File: config.mk
export PLATFORM = ihp-sg13g2
export DESIGN_NAME = fifo_pkt_framer
export DESIGN_NICKNAME = d
export VERILOG_FILES = /design/src/rtl/fifo_pkt_pkg.sv /design/src/rtl/fifo_pkt_framer_out_reg.sv /design/src/rtl/fifo_pkt_framer.sv
export SDC_FILE = /design/constraint.sdc
export NUM_CORES = 1
export LEC_CHECK = 0
export BUFFER_PORTS_ARGS = -buffer_cell sg13g2_buf_2
export CAP_MARGIN = 15
export CORE_ASPECT_RATIO = 0.5
export CORE_MARGIN = 22
export CORE_UTILIZATION = 34
export DETAILED_ROUTE_END_ITERATION = 8
export GPL_TIMING_DRIVEN = 0
export PLACE_DENSITY = 0.59
export SYNTH_ARGS = -nofsm -noshare
export SYNTH_HDL_FRONTEND = slang
export SYNTH_SLANG_ARGS = --single-unit
File: constraint.sdc
create_clock -name clk_i -period 2.03 [get_ports clk_i]
set_input_delay 0.406 -clock clk_i [delete_from_list [all_inputs] [get_ports clk_i]]
set_output_delay 0.406 -clock clk_i [all_outputs]
set_load 0.03 [all_outputs]
File: src/rtl/fifo_pkt_pkg.sv
// fifo_pkt_pkg
//   Shared types and helpers for the packet framer.
//   - state_t : framer FSM states (IDLE, PAYLOAD, CSUM)
//   - mk_hdr  : builds a header word as {seq, len}. The caller truncates
//               the result to the data width.
package fifo_pkt_pkg;

    typedef enum logic [1:0] {
        IDLE    = 2'd0,
        PAYLOAD = 2'd1,
        CSUM    = 2'd2
    } state_t;

    // Places the sequence number above a len_w-bit length field.
    // A 64-bit container keeps this independent of the instance widths.
    function automatic logic [63:0] mk_hdr(input logic [63:0] seq,
                                           input logic [63:0] len,
                                           input int unsigned len_w);
        return (seq << len_w) | len;
    endfunction

endpackage

File: src/rtl/fifo_pkt_framer_out_reg.sv
// pkt_out_reg
//   Single output register slice for the framer. It holds data, sop, eop
//   and valid, and reports whether a new word may be loaded this cycle.
// Ports
//   clk        in   clock, rising edge
//   rst        in   synchronous active-high reset
//   load       in   capture d/sop/eop this edge; legal only when slot_free
//   d          in   word to load
//   sop, eop   in   flags to load
//   rdy        in   downstream ready
//   q          out  registered word
//   q_sop      out  registered sop flag
//   q_eop      out  registered eop flag
//   q_val      out  registered valid
//   slot_free  out  register is empty or drains this edge
module pkt_out_reg #(
    parameter int DataWidth = 16
) (
    input  logic                 clk,
    input  logic                 rst,
    input  logic                 load,
    input  logic [DataWidth-1:0] d,
    input  logic                 sop,
    input  logic                 eop,
    input  logic                 rdy,
    output logic [DataWidth-1:0] q,
    output logic                 q_sop,
    output logic                 q_eop,
    output logic                 q_val,
    output logic                 slot_free
);

    assign slot_free = !q_val || rdy;

    always_ff @(posedge clk) begin
        if (rst) begin
            q     <= '0;
            q_sop <= 1'b0;
            q_eop <= 1'b0;
            q_val <= 1'b0;
        end else if (load) begin
            q     <= d;
            q_sop <= sop;
            q_eop <= eop;
            q_val <= 1'b1;
        end else if (slot_free) begin
            // The word drained and nothing replaced it. The fields keep
            // their values; only valid drops.
            q_val <= 1'b0;
        end
    end

endmodule

File: src/rtl/fifo_pkt_framer.sv
// fifo_pkt_framer
//   Consumes the FIFO valid/ready word stream and frames it into packets:
//   a header {seq, PktLen}, PktLen payload words, and a checksum word. The
//   checksum makes the sum of all packet words zero mod 2^DataWidth.
// Ports
//   clk_i       in   clock
//   rst_i       in   synchronous active-high reset
//   din_i       in   payload word from FIFO
//   din_val_i   in   FIFO word valid
//   din_rdy_o   out  framer accepts the word (PAYLOAD state with output slot free)
//   dout_o      out  packet word
//   dout_sop_o  out  header flag
//   dout_eop_o  out  checksum flag
//   dout_val_o  out  output valid
//   dout_rdy_i  in   downstream ready
module fifo_pkt_framer
    import fifo_pkt_pkg::*;
#(
    parameter int DataWidth = 16,
    parameter int PktLen    = 4,
    parameter int SeqWidth  = 8
) (
    input  logic                 clk_i,
    input  logic                 rst_i,
    input  logic [DataWidth-1:0] din_i,
    input  logic                 din_val_i,
    output logic                 din_rdy_o,
    output logic [DataWidth-1:0] dout_o,
    output logic                 dout_sop_o,
    output logic                 dout_eop_o,
    output logic                 dout_val_o,
    input  logic                 dout_rdy_i
);

    localparam int CntW = $clog2(PktLen + 1);
    localparam int LenW = DataWidth - SeqWidth;
    localparam logic [CntW-1:0] CntLast = CntW'(PktLen - 1);

    state_t                state;
    logic [CntW-1:0]       cnt;
    logic [SeqWidth-1:0]   seq;
    logic [DataWidth-1:0]  acc;

    logic                  slot_free;
    logic                  in_xfer;
    logic [DataWidth-1:0]  hdr;
    logic [DataWidth-1:0]  csum;

    logic                  ld;
    logic [DataWidth-1:0]  ld_data;
    logic                  ld_sop;
    logic                  ld_eop;

    assign hdr       = DataWidth'(mk_hdr(64'(seq), 64'(PktLen), LenW));
    assign csum      = '0 - acc;
    assign din_rdy_o = (state == PAYLOAD) && slot_free;
    assign in_xfer   = din_val_i && din_rdy_o;

    // Select what, if anything, goes into the output register this cycle.
    always_comb begin
        ld      = 1'b0;
        ld_data = '0;
        ld_sop  = 1'b0;
        ld_eop  = 1'b0;
        case (state)
            IDLE: begin
                // The header is emitted only once a word is waiting, but that
                // word is consumed later, in PAYLOAD.
                if (din_val_i && slot_free) begin
                    ld      = 1'b1;
                    ld_data = hdr;
                    ld_sop  = 1'b1;
                end
            end
            PAYLOAD: begin
                if (in_xfer) begin
                    ld      = 1'b1;
                    ld_data = din_i;
                end
            end
            CSUM: begin
                if (slot_free) begin
                    ld      = 1'b1;
                    ld_data = csum;
                    ld_eop  = 1'b1;
                end
            end
            default: ;
        endcase
    end

    always_ff @(posedge clk_i) begin
        if (rst_i) begin
            state <= IDLE;
            cnt   <= '0;
            seq   <= '0;
            acc   <= '0;
        end else begin
            case (state)
                IDLE: begin
                    if (din_val_i && slot_free) begin
                        acc   <= hdr;
                        cnt   <= '0;
                        state <= PAYLOAD;
                    end
                end
                PAYLOAD: begin
                    if (in_xfer) begin
                        acc <= acc + din_i;
                        cnt <= cnt + CntW'(1);
                        if (cnt == CntLast) state <= CSUM;
                    end
                end
                CSUM: begin
                    if (slot_free) begin
                        seq   <= seq + SeqWidth'(1);
                        state <= IDLE;
                    end
                end
                default: state <= IDLE;
            endcase
        end
    end

    pkt_out_reg #(.DataWidth(DataWidth)) u_out (
        .clk       (clk_i),
        .rst       (rst_i),
        .load      (ld),
        .d         (ld_data),
        .sop       (ld_sop),
        .eop       (ld_eop),
        .rdy       (dout_rdy_i),
        .q         (dout_o),
        .q_sop     (dout_sop_o),
        .q_eop     (dout_eop_o),
        .q_val     (dout_val_o),
        .slot_free (slot_free)
    );

endmodule

==> results.json, run 1 <==
{
  "cts_tree": "built",
  "cp_slowest_cell": "a221oi_1",
  "path_class": "register to register",
  "dp_slack_ns": -0.08409,
  "detail-route-antenna-nets": 0,
  "clk_pin_slew_worst_paths_ns": 0.03,
  "cts_sinks": 48,
  "leakagePower_nw": 645.9,
  "cp.arrival_ns": 2.02,
  "area_delta_synth_final_pct": 19.00,
  "die_y_um": 138.3,
  "grt_max_degree": 9,
  "outcome": "completed",
  "critPathLaunchType": "register",
  "clkLatencyLatePin_ns": 0.18,
  "max_slew_margin_pct": 85.26,
  "wl_per_cell_um": 26.66,
  "first_pass_iters": 4,
  "hold_class": "register to register",
  "layout_commonest_cell": "buf_1",
  "fp-row-count": 24,
  "worst_slew_pin_slew_ns": 0.3697,
  "routabilityCongestion": 0.4894,
  "grt.total_usage_pct": 5.956,
  "yosys.area.top_type": "dfrbpq_1",
  "final_area_um2": 7192,
  "final_cell_mix": "buf_1, tiehi, dfrbpq_1",
  "final_cells": 544,
  "htreeDepth": 3,
  "finalCriticalPeriod_ns": 1.951,
  "fmax_ghz": 0.5125,
  "ys_seq_area_share_pct": 38.91,
  "synthTopCellsByArea": "dfrbpq_1, a221oi_1, o21ai_1",
  "multi_input_area_um2": 3224,
  "core_region_area_um2": 17070,
  "finalSetupTns_ns": 0,
  "whs_ns": 0.2944,
  "synth.cell_area_um2": 6044,
  "layout.nets": 566,
  "drc": 0,
  "crit_fanout": 8,
  "place_hpwl_um": 11070,
  "critPathCaptureType": "register",
  "synth_compound_area_share_pct": 21.49,
  "powerDensity_nw_per_um2": 317.9,
  "portBuffers": 34,
  "yosys_warnings": 1,
  "hold_viol": 0,
  "fin_crit_sh_pct": 96.12,
  "drive_gt1_share_pct": 13.97,
  "vias": 3225,
  "via_per_inst": 5.928,
  "fin_ws_ns": 0.07886,
  "cp.required_ns": 2.10,
  "utilization_pct": 42.13,
  "cts_buffers": 9,
  "ir_drop_v": 0.002378,
  "nFillCells": 1081,
  "path_cells": "buf_16 > buf_8 > a22oi_1 > o21ai_1 > buf_4 > a221oi_1 > buf_2 > nor3_2 > nor4_2 > o21ai_1 > a221oi_1 > xnor2_1 > a21oi_1 > a21o_1",
  "io_pins": 40,
  "max_cap_viol_count": 0,
  "routed_wl_um": 14500,
  "start_util_pct": 35.41,
  "synth_top_area_share_pct": 38.91,
  "power_mw": 2.286,
  "setup_viol_count_final": 0,
  "ys_types": 38,
  "clk_path_buf_depth": 2,
  "fin_worst_skew_ns": 0.004093,
  "synthMuxAreaShare_pct": 0.3002,
  "place_inst": 523,
  "cpPeakStageDelay_ns": 0.20,
  "drv_slew": 0,
  "grt-ovfl-total": 0,
  "die_w_um": 232.6,
  "root_buffer": "buf_8",
  "seq_area_um2": 2353,
  "diodes": 0,
  "yosys.area_share.simple_pct": 24.59,
  "synth_seq_cells": 48,
  "syn_area_per_cell_um2": 14.39,
  "die_area_um2": 32160,
  "synth_comb_area_leader": "simple AND/OR/NAND/NOR gates",
  "grt_pass1_wl_um": 21360,
  "postPlaceCellArea_um2": 6853,
  "antenna_found_initial": 0,
  "synthCells": 420,
  "drv_fanout": 0,
  "drt_iter0_markers": 185,
  "grt_pass1_vias": 3269,
  "synthXorXnorAreaFrac_pct": 6.725,
  "tap_cells": 0
}
sequential cells by signal (all words and copies together), names as in the netlist:
signal,cells
u_out.q_sop,1
state,2
u_out.q_eop,1
cnt,3
acc,16
u_out.q,16
seq,8
u_out.q_val,1
worst paths after layout:
| kind | depth (start not counted) | startpoint | to | slack, ns |
|---|---|---|---|---|
| max | 14 | acc[0] | acc[10] | 0.08 |
| min | 2 | u_out.q[0] | u_out.q[0] | 0.29 |
| max reg2reg | 14 | acc[0] | acc[10] | 0.08 |
| min reg2reg | 2 | u_out.q[0] | u_out.q[0] | 0.29 |
synth_stat cells:
library cell  instances
buf_4                 4
or2_2                 1
nor4_2                2
mux2_1                1
nor2b_1               5
nor3_1               14
inv_2                 2
nand3b_1              9
buf_1                25
a21oi_1              32
nor3_2                2
or4_1                 1
and3_1                2
nor2b_2               1
dfrbpq_1             48
and2_2                1
nand2b_2              2
or3_1                 1
a22oi_1              17
o21ai_1              35
nor2_1               43
buf_2                 4
a221oi_1             25
nor4_1                1
xnor2_1              21
a21oi_2               2
nand2b_1             10
a21o_1                9
and2_1               15
xor2_1                7
inv_1                17
nand2_1              37
or2_1                 9
nand3_1              10
or4_2                 1
tiehi                 1
buf_16                1
buf_8                 2
layer usage:
metal / vias up / global-route usage [%] / routed length, µm
Metal5: - / 0 / 0
Metal3: 58 / 10.87 / 7113
Metal1: 1695 / - / -
Metal2: 1472 / 13.08 / 7055
Metal4: 0 / 0.08210 / 333
worst max-delay path: cells and delay by family (launching register included):
kind | cells | cell delay (ns)
XOR/XNOR | 1 | 0.15
buffers and inverters | 4 | 0.40
AO/OA/AOI/OAI | 7 | 0.89
flip-flops | 1 | 0.19
AND/OR/NAND/NOR | 2 | 0.21
layout make-up:
class                   instances  area share, %
plain buffers                  36          5.121
clock buffers                   9          2.952
inverters                      19          1.488
multi-input cells             316          44.83
flip-flops and latches         48          32.72
tie cells                      48          4.844
repair buffers                 68          8.047
power by group:
| group | switching [mW] | internal, mW |
|---|---|---|
| sequential | 0.0154 | 1.32 |
| combinational | 0.218 | 0.148 |
| clock | 0.254 | 0.326 |
| total | 0.488 | 1.80 |
kinds of logic (layout without fill, tap and decap cells):
| group | after synthesis | in the layout |
|---|---|---|
| simple gates | 167 | 167 |
| compound gates | 120 | 120 |
| buf+inv | 55 | 132 |
| flops | 48 | 48 |
| xor+xnor | 28 | 28 |
| other cells | 1 | 48 |
| mux | 1 | 1 |
what timing repair did:
action	in CTS	in global routing
hold buffers	0	0
endpoints found under the setup margin	4	5
resized for setup	1	6
setup buffers	5	7
pin swaps	3	14
Note: power is estimated with default switching activity, not from simulation.
==> run 2: changes to the inputs <==
ABC_AREA = 1   (was default)
PLACE_DENSITY = 0.6   (was 0.59)
==> run 2 against run 1 <==
  * Combinational power decreased by 16%
  * Sequential cell count stayed put
  * Critical path depth up 8
  * Worst setup slack lost 0.043 ns
  * Non-clock buffer count decreased by 31
  * Largest power group unchanged
  * Highest routed layer unchanged
==> results.json, run 2 <==
{
  "outcome": "completed",
  "synth.most_common_cell": "nand2_1",
  "route.metal4.wl_um": 82,
  "hold_viol": 0,
  "worstReg2RegEnd": "acc[14]",
  "ir_drop_v": 0.01757,
  "htreeDepth": 3,
  "synth.cell_area_um2": 5465,
  "rr_startpoint": "acc[0]",
  "wl_per_cell_um": 23.27,
  "ys.flop_type": "dfrbpq_1",
  "grt_max_degree": 9,
  "critPathLaunchType": "primary input",
  "cts_tree": "built",
  "fin_ws_ns": 0.03635,
  "grt_pass1_wl_um": 18780,
  "crit_fanout": 3,
  "clkLatencyLatePin_ns": 0.18,
  "critPathCaptureType": "register",
  "cts_hold_buf": 0,
  "finalCriticalPeriod_ns": 1.994,
  "reg.largest.list": "acc: 16 flops, u_out.q: 16 flops, seq: 8 flops",
  "layout.nets": 554,
  "die_y_um": 133.7,
  "die_area_um2": 29840,
  "fmax_ghz": 0.5016,
  "first_pass_iters": 4,
  "cts_sinks": 48,
  "die_w_um": 223.3,
  "antenna_found_initial": 0,
  "routed_wl_um": 12380,
  "core_region_area_um2": 15570,
  "tap_cells": 0,
  "cp.required_ns": 2.09,
  "area_delta_synth_final_pct": 20.95,
  "synthTopCellsByCount": "nand2_1, a21oi_1, dfrbpq_1",
  "synth_top_area_share_pct": 43.03,
  "vias": 2923,
  "drt_iter0_markers": 123,
  "fp-row-count": 23,
  "nFillCells": 1003,
  "r2r_slack_ns": 0.09,
  "clk_pin_slew_worst_paths_ns": 0.03,
  "ys_types": 24,
  "setup_viol_count_final": 0,
  "routabilityCongestion": 0.4811,
  "grt-ovfl-total": 0,
  "ys_seq_area_share_pct": 43.03,
  "io_pins": 40,
  "final_cells": 532,
  "min_to": "u_out.q[0]",
  "worst_slew_pin_slew_ns": 0.2766,
  "grt_pass1_vias": 2928,
  "drv_slew": 0,
  "detail-route-antenna-nets": 0,
  "wl_metal3_um": 5820,
  "synthTopCellsByArea": "dfrbpq_1, nand2_1, a21oi_1",
  "powerDensity_nw_per_um2": 338.0,
  "syn_area_per_cell_um2": 13.14,
  "yosys_warnings": 1,
  "max_slew_margin_pct": 88.97,
  "portBuffers": 38,
  "layout_commonest_cell": "nand2_1",
  "drive_gt1_share_pct": 16.35,
  "fin_worst_skew_ns": 0.001892,
  "root_buffer": "buf_8",
  "yosys.area.top_type": "dfrbpq_1",
  "via_per_inst": 5.494,
  "fin_crit_sh_pct": 98.21,
  "grt.total_usage_pct": 5.621,
  "cp.arrival_ns": 2.05,
  "dp_slack_ns": -0.1348,
  "clk_path_buf_depth": 2,
  "diodes": 0,
  "place_hpwl_um": 9865,
  "drc": 0,
  "path_class": "primary input to register",
  "whs_ns": 0.3018,
  "top_layer_used": "Metal4",
  "max_cap_viol_count": 0,
  "power_mw": 2.234,
  "leakagePower_nw": 583.1,
  "synthCells": 416,
  "rsz0062_at_grt": "true",
  "start_util_pct": 35.11,
  "metal2_length_um": 6476,
  "reg2reg_depth": 21,
  "cts_buffers": 9,
  "hp-start": "u_out.q[0]",
  "place_inst": 516,
  "min_path_cells": 2,
  "final_cell_mix": "nand2_1, a21oi_1, tiehi",
  "synth_seq_cells": 48,
  "drv_fanout": 0,
  "hold_class": "register to register"
}
[run 2: changes by cell type after synthesis, moves of 14 or more]
cell and delta:
xnor2_1 -17, nor2_1 -17, a21oi_1 +27, inv_1 +25, a22oi_1 -15, a221oi_1 -15, nand3_1 +14, nand2_1 +51
[run 2: cell type report]
class / instances / area (µm²) / share of cell area, %
multi-input cells: 305 / 2765 / 41.83
flip-flops and latches: 48 / 2355 / 35.63
repair buffers: 60 / 555.2 / 8.400
clock buffers: 9 / 212.3 / 3.212
inverters: 49 / 279.4 / 4.227
plain buffers: 13 / 94.35 / 1.427
tie cells: 48 / 348.4 / 5.270
[run 2: per-stage QoR]
step	TNS, ns	util (%)	instance area (µm²)
final	0	42.46	6610
after global routing	-0.4787	42.46	6610
after CTS	0	41.60	6476
after detailed placement	-0.3722	40.21	6260
after global placement	-0.3183	39.52	6151
after floorplan	0	-	5806
[run 2: timing repair]
action	in CTS	in global routing
endpoints found under the setup margin	5	13
pin swaps	0	9
gates resized for setup	1	13
setup buffers	0	7
hold endpoints to repair	0	0
cloned	0	0
[run 2: kinds of logic after synthesis]
group,Yosys count,share of synthesized area (%)
other,1,0.1328
buffers and inverters,62,6.839
xor gates and xnor gates,9,2.390
and+or+nand+nor,194,29.32
AOI/OAI and AO/OA,102,18.29
DFF,48,43.03
[run 2: where the power goes]
group / internal, mW / switching [mW] / total [mW]
clock: 0.326 / 0.248 / 0.575
sequential: 1.33 / 0.0207 / 1.35
combinational: 0.105 / 0.204 / 0.309
total: 1.76 / 0.473 / 2.23
[run 2: worst max-delay path: stages]
cell	delay [ns]
buf_16	0.05
nand2_2	0.06
o21ai_1	0.13
nand2_1	0.09
nand2_2	0.05
nand2_2	0.06
nand2_2	0.05
nand2_2	0.06
nand2_2	0.04
nand3_1	0.12
nand2_1	0.09
nand3_1	0.13
nand2_2	0.07
nand3_1	0.10
nand2_1	0.08
nand3_1	0.10
nand2_1	0.07
nand2_1	0.06
nand2_1	0.04
nand3_1	0.09
nand2_1	0.06
a21oi_2	0.05
[run 2: how the worst max path moves through the flow]
stage / start / endpoint / slack, ns / cells past startpoint
floorplan: din_i[0] / acc[14] / 0.25 / 21
global placement: din_i[0] / acc[14] / -0.13 / 22
detailed placement: din_i[0] / acc[14] / -0.13 / 22
CTS: din_i[0] / acc[14] / 0.05 / 21
global route: din_i[0] / acc[14] / -0.12 / 22
finish: din_i[0] / acc[14] / 0.04 / 22
[run 2: layer usage]
metal   track usage [%]  vias up
Metal5                0        -
Metal4                0        0
Metal3            9.613       29
Metal2            13.34     1295
Metal1                -     1599
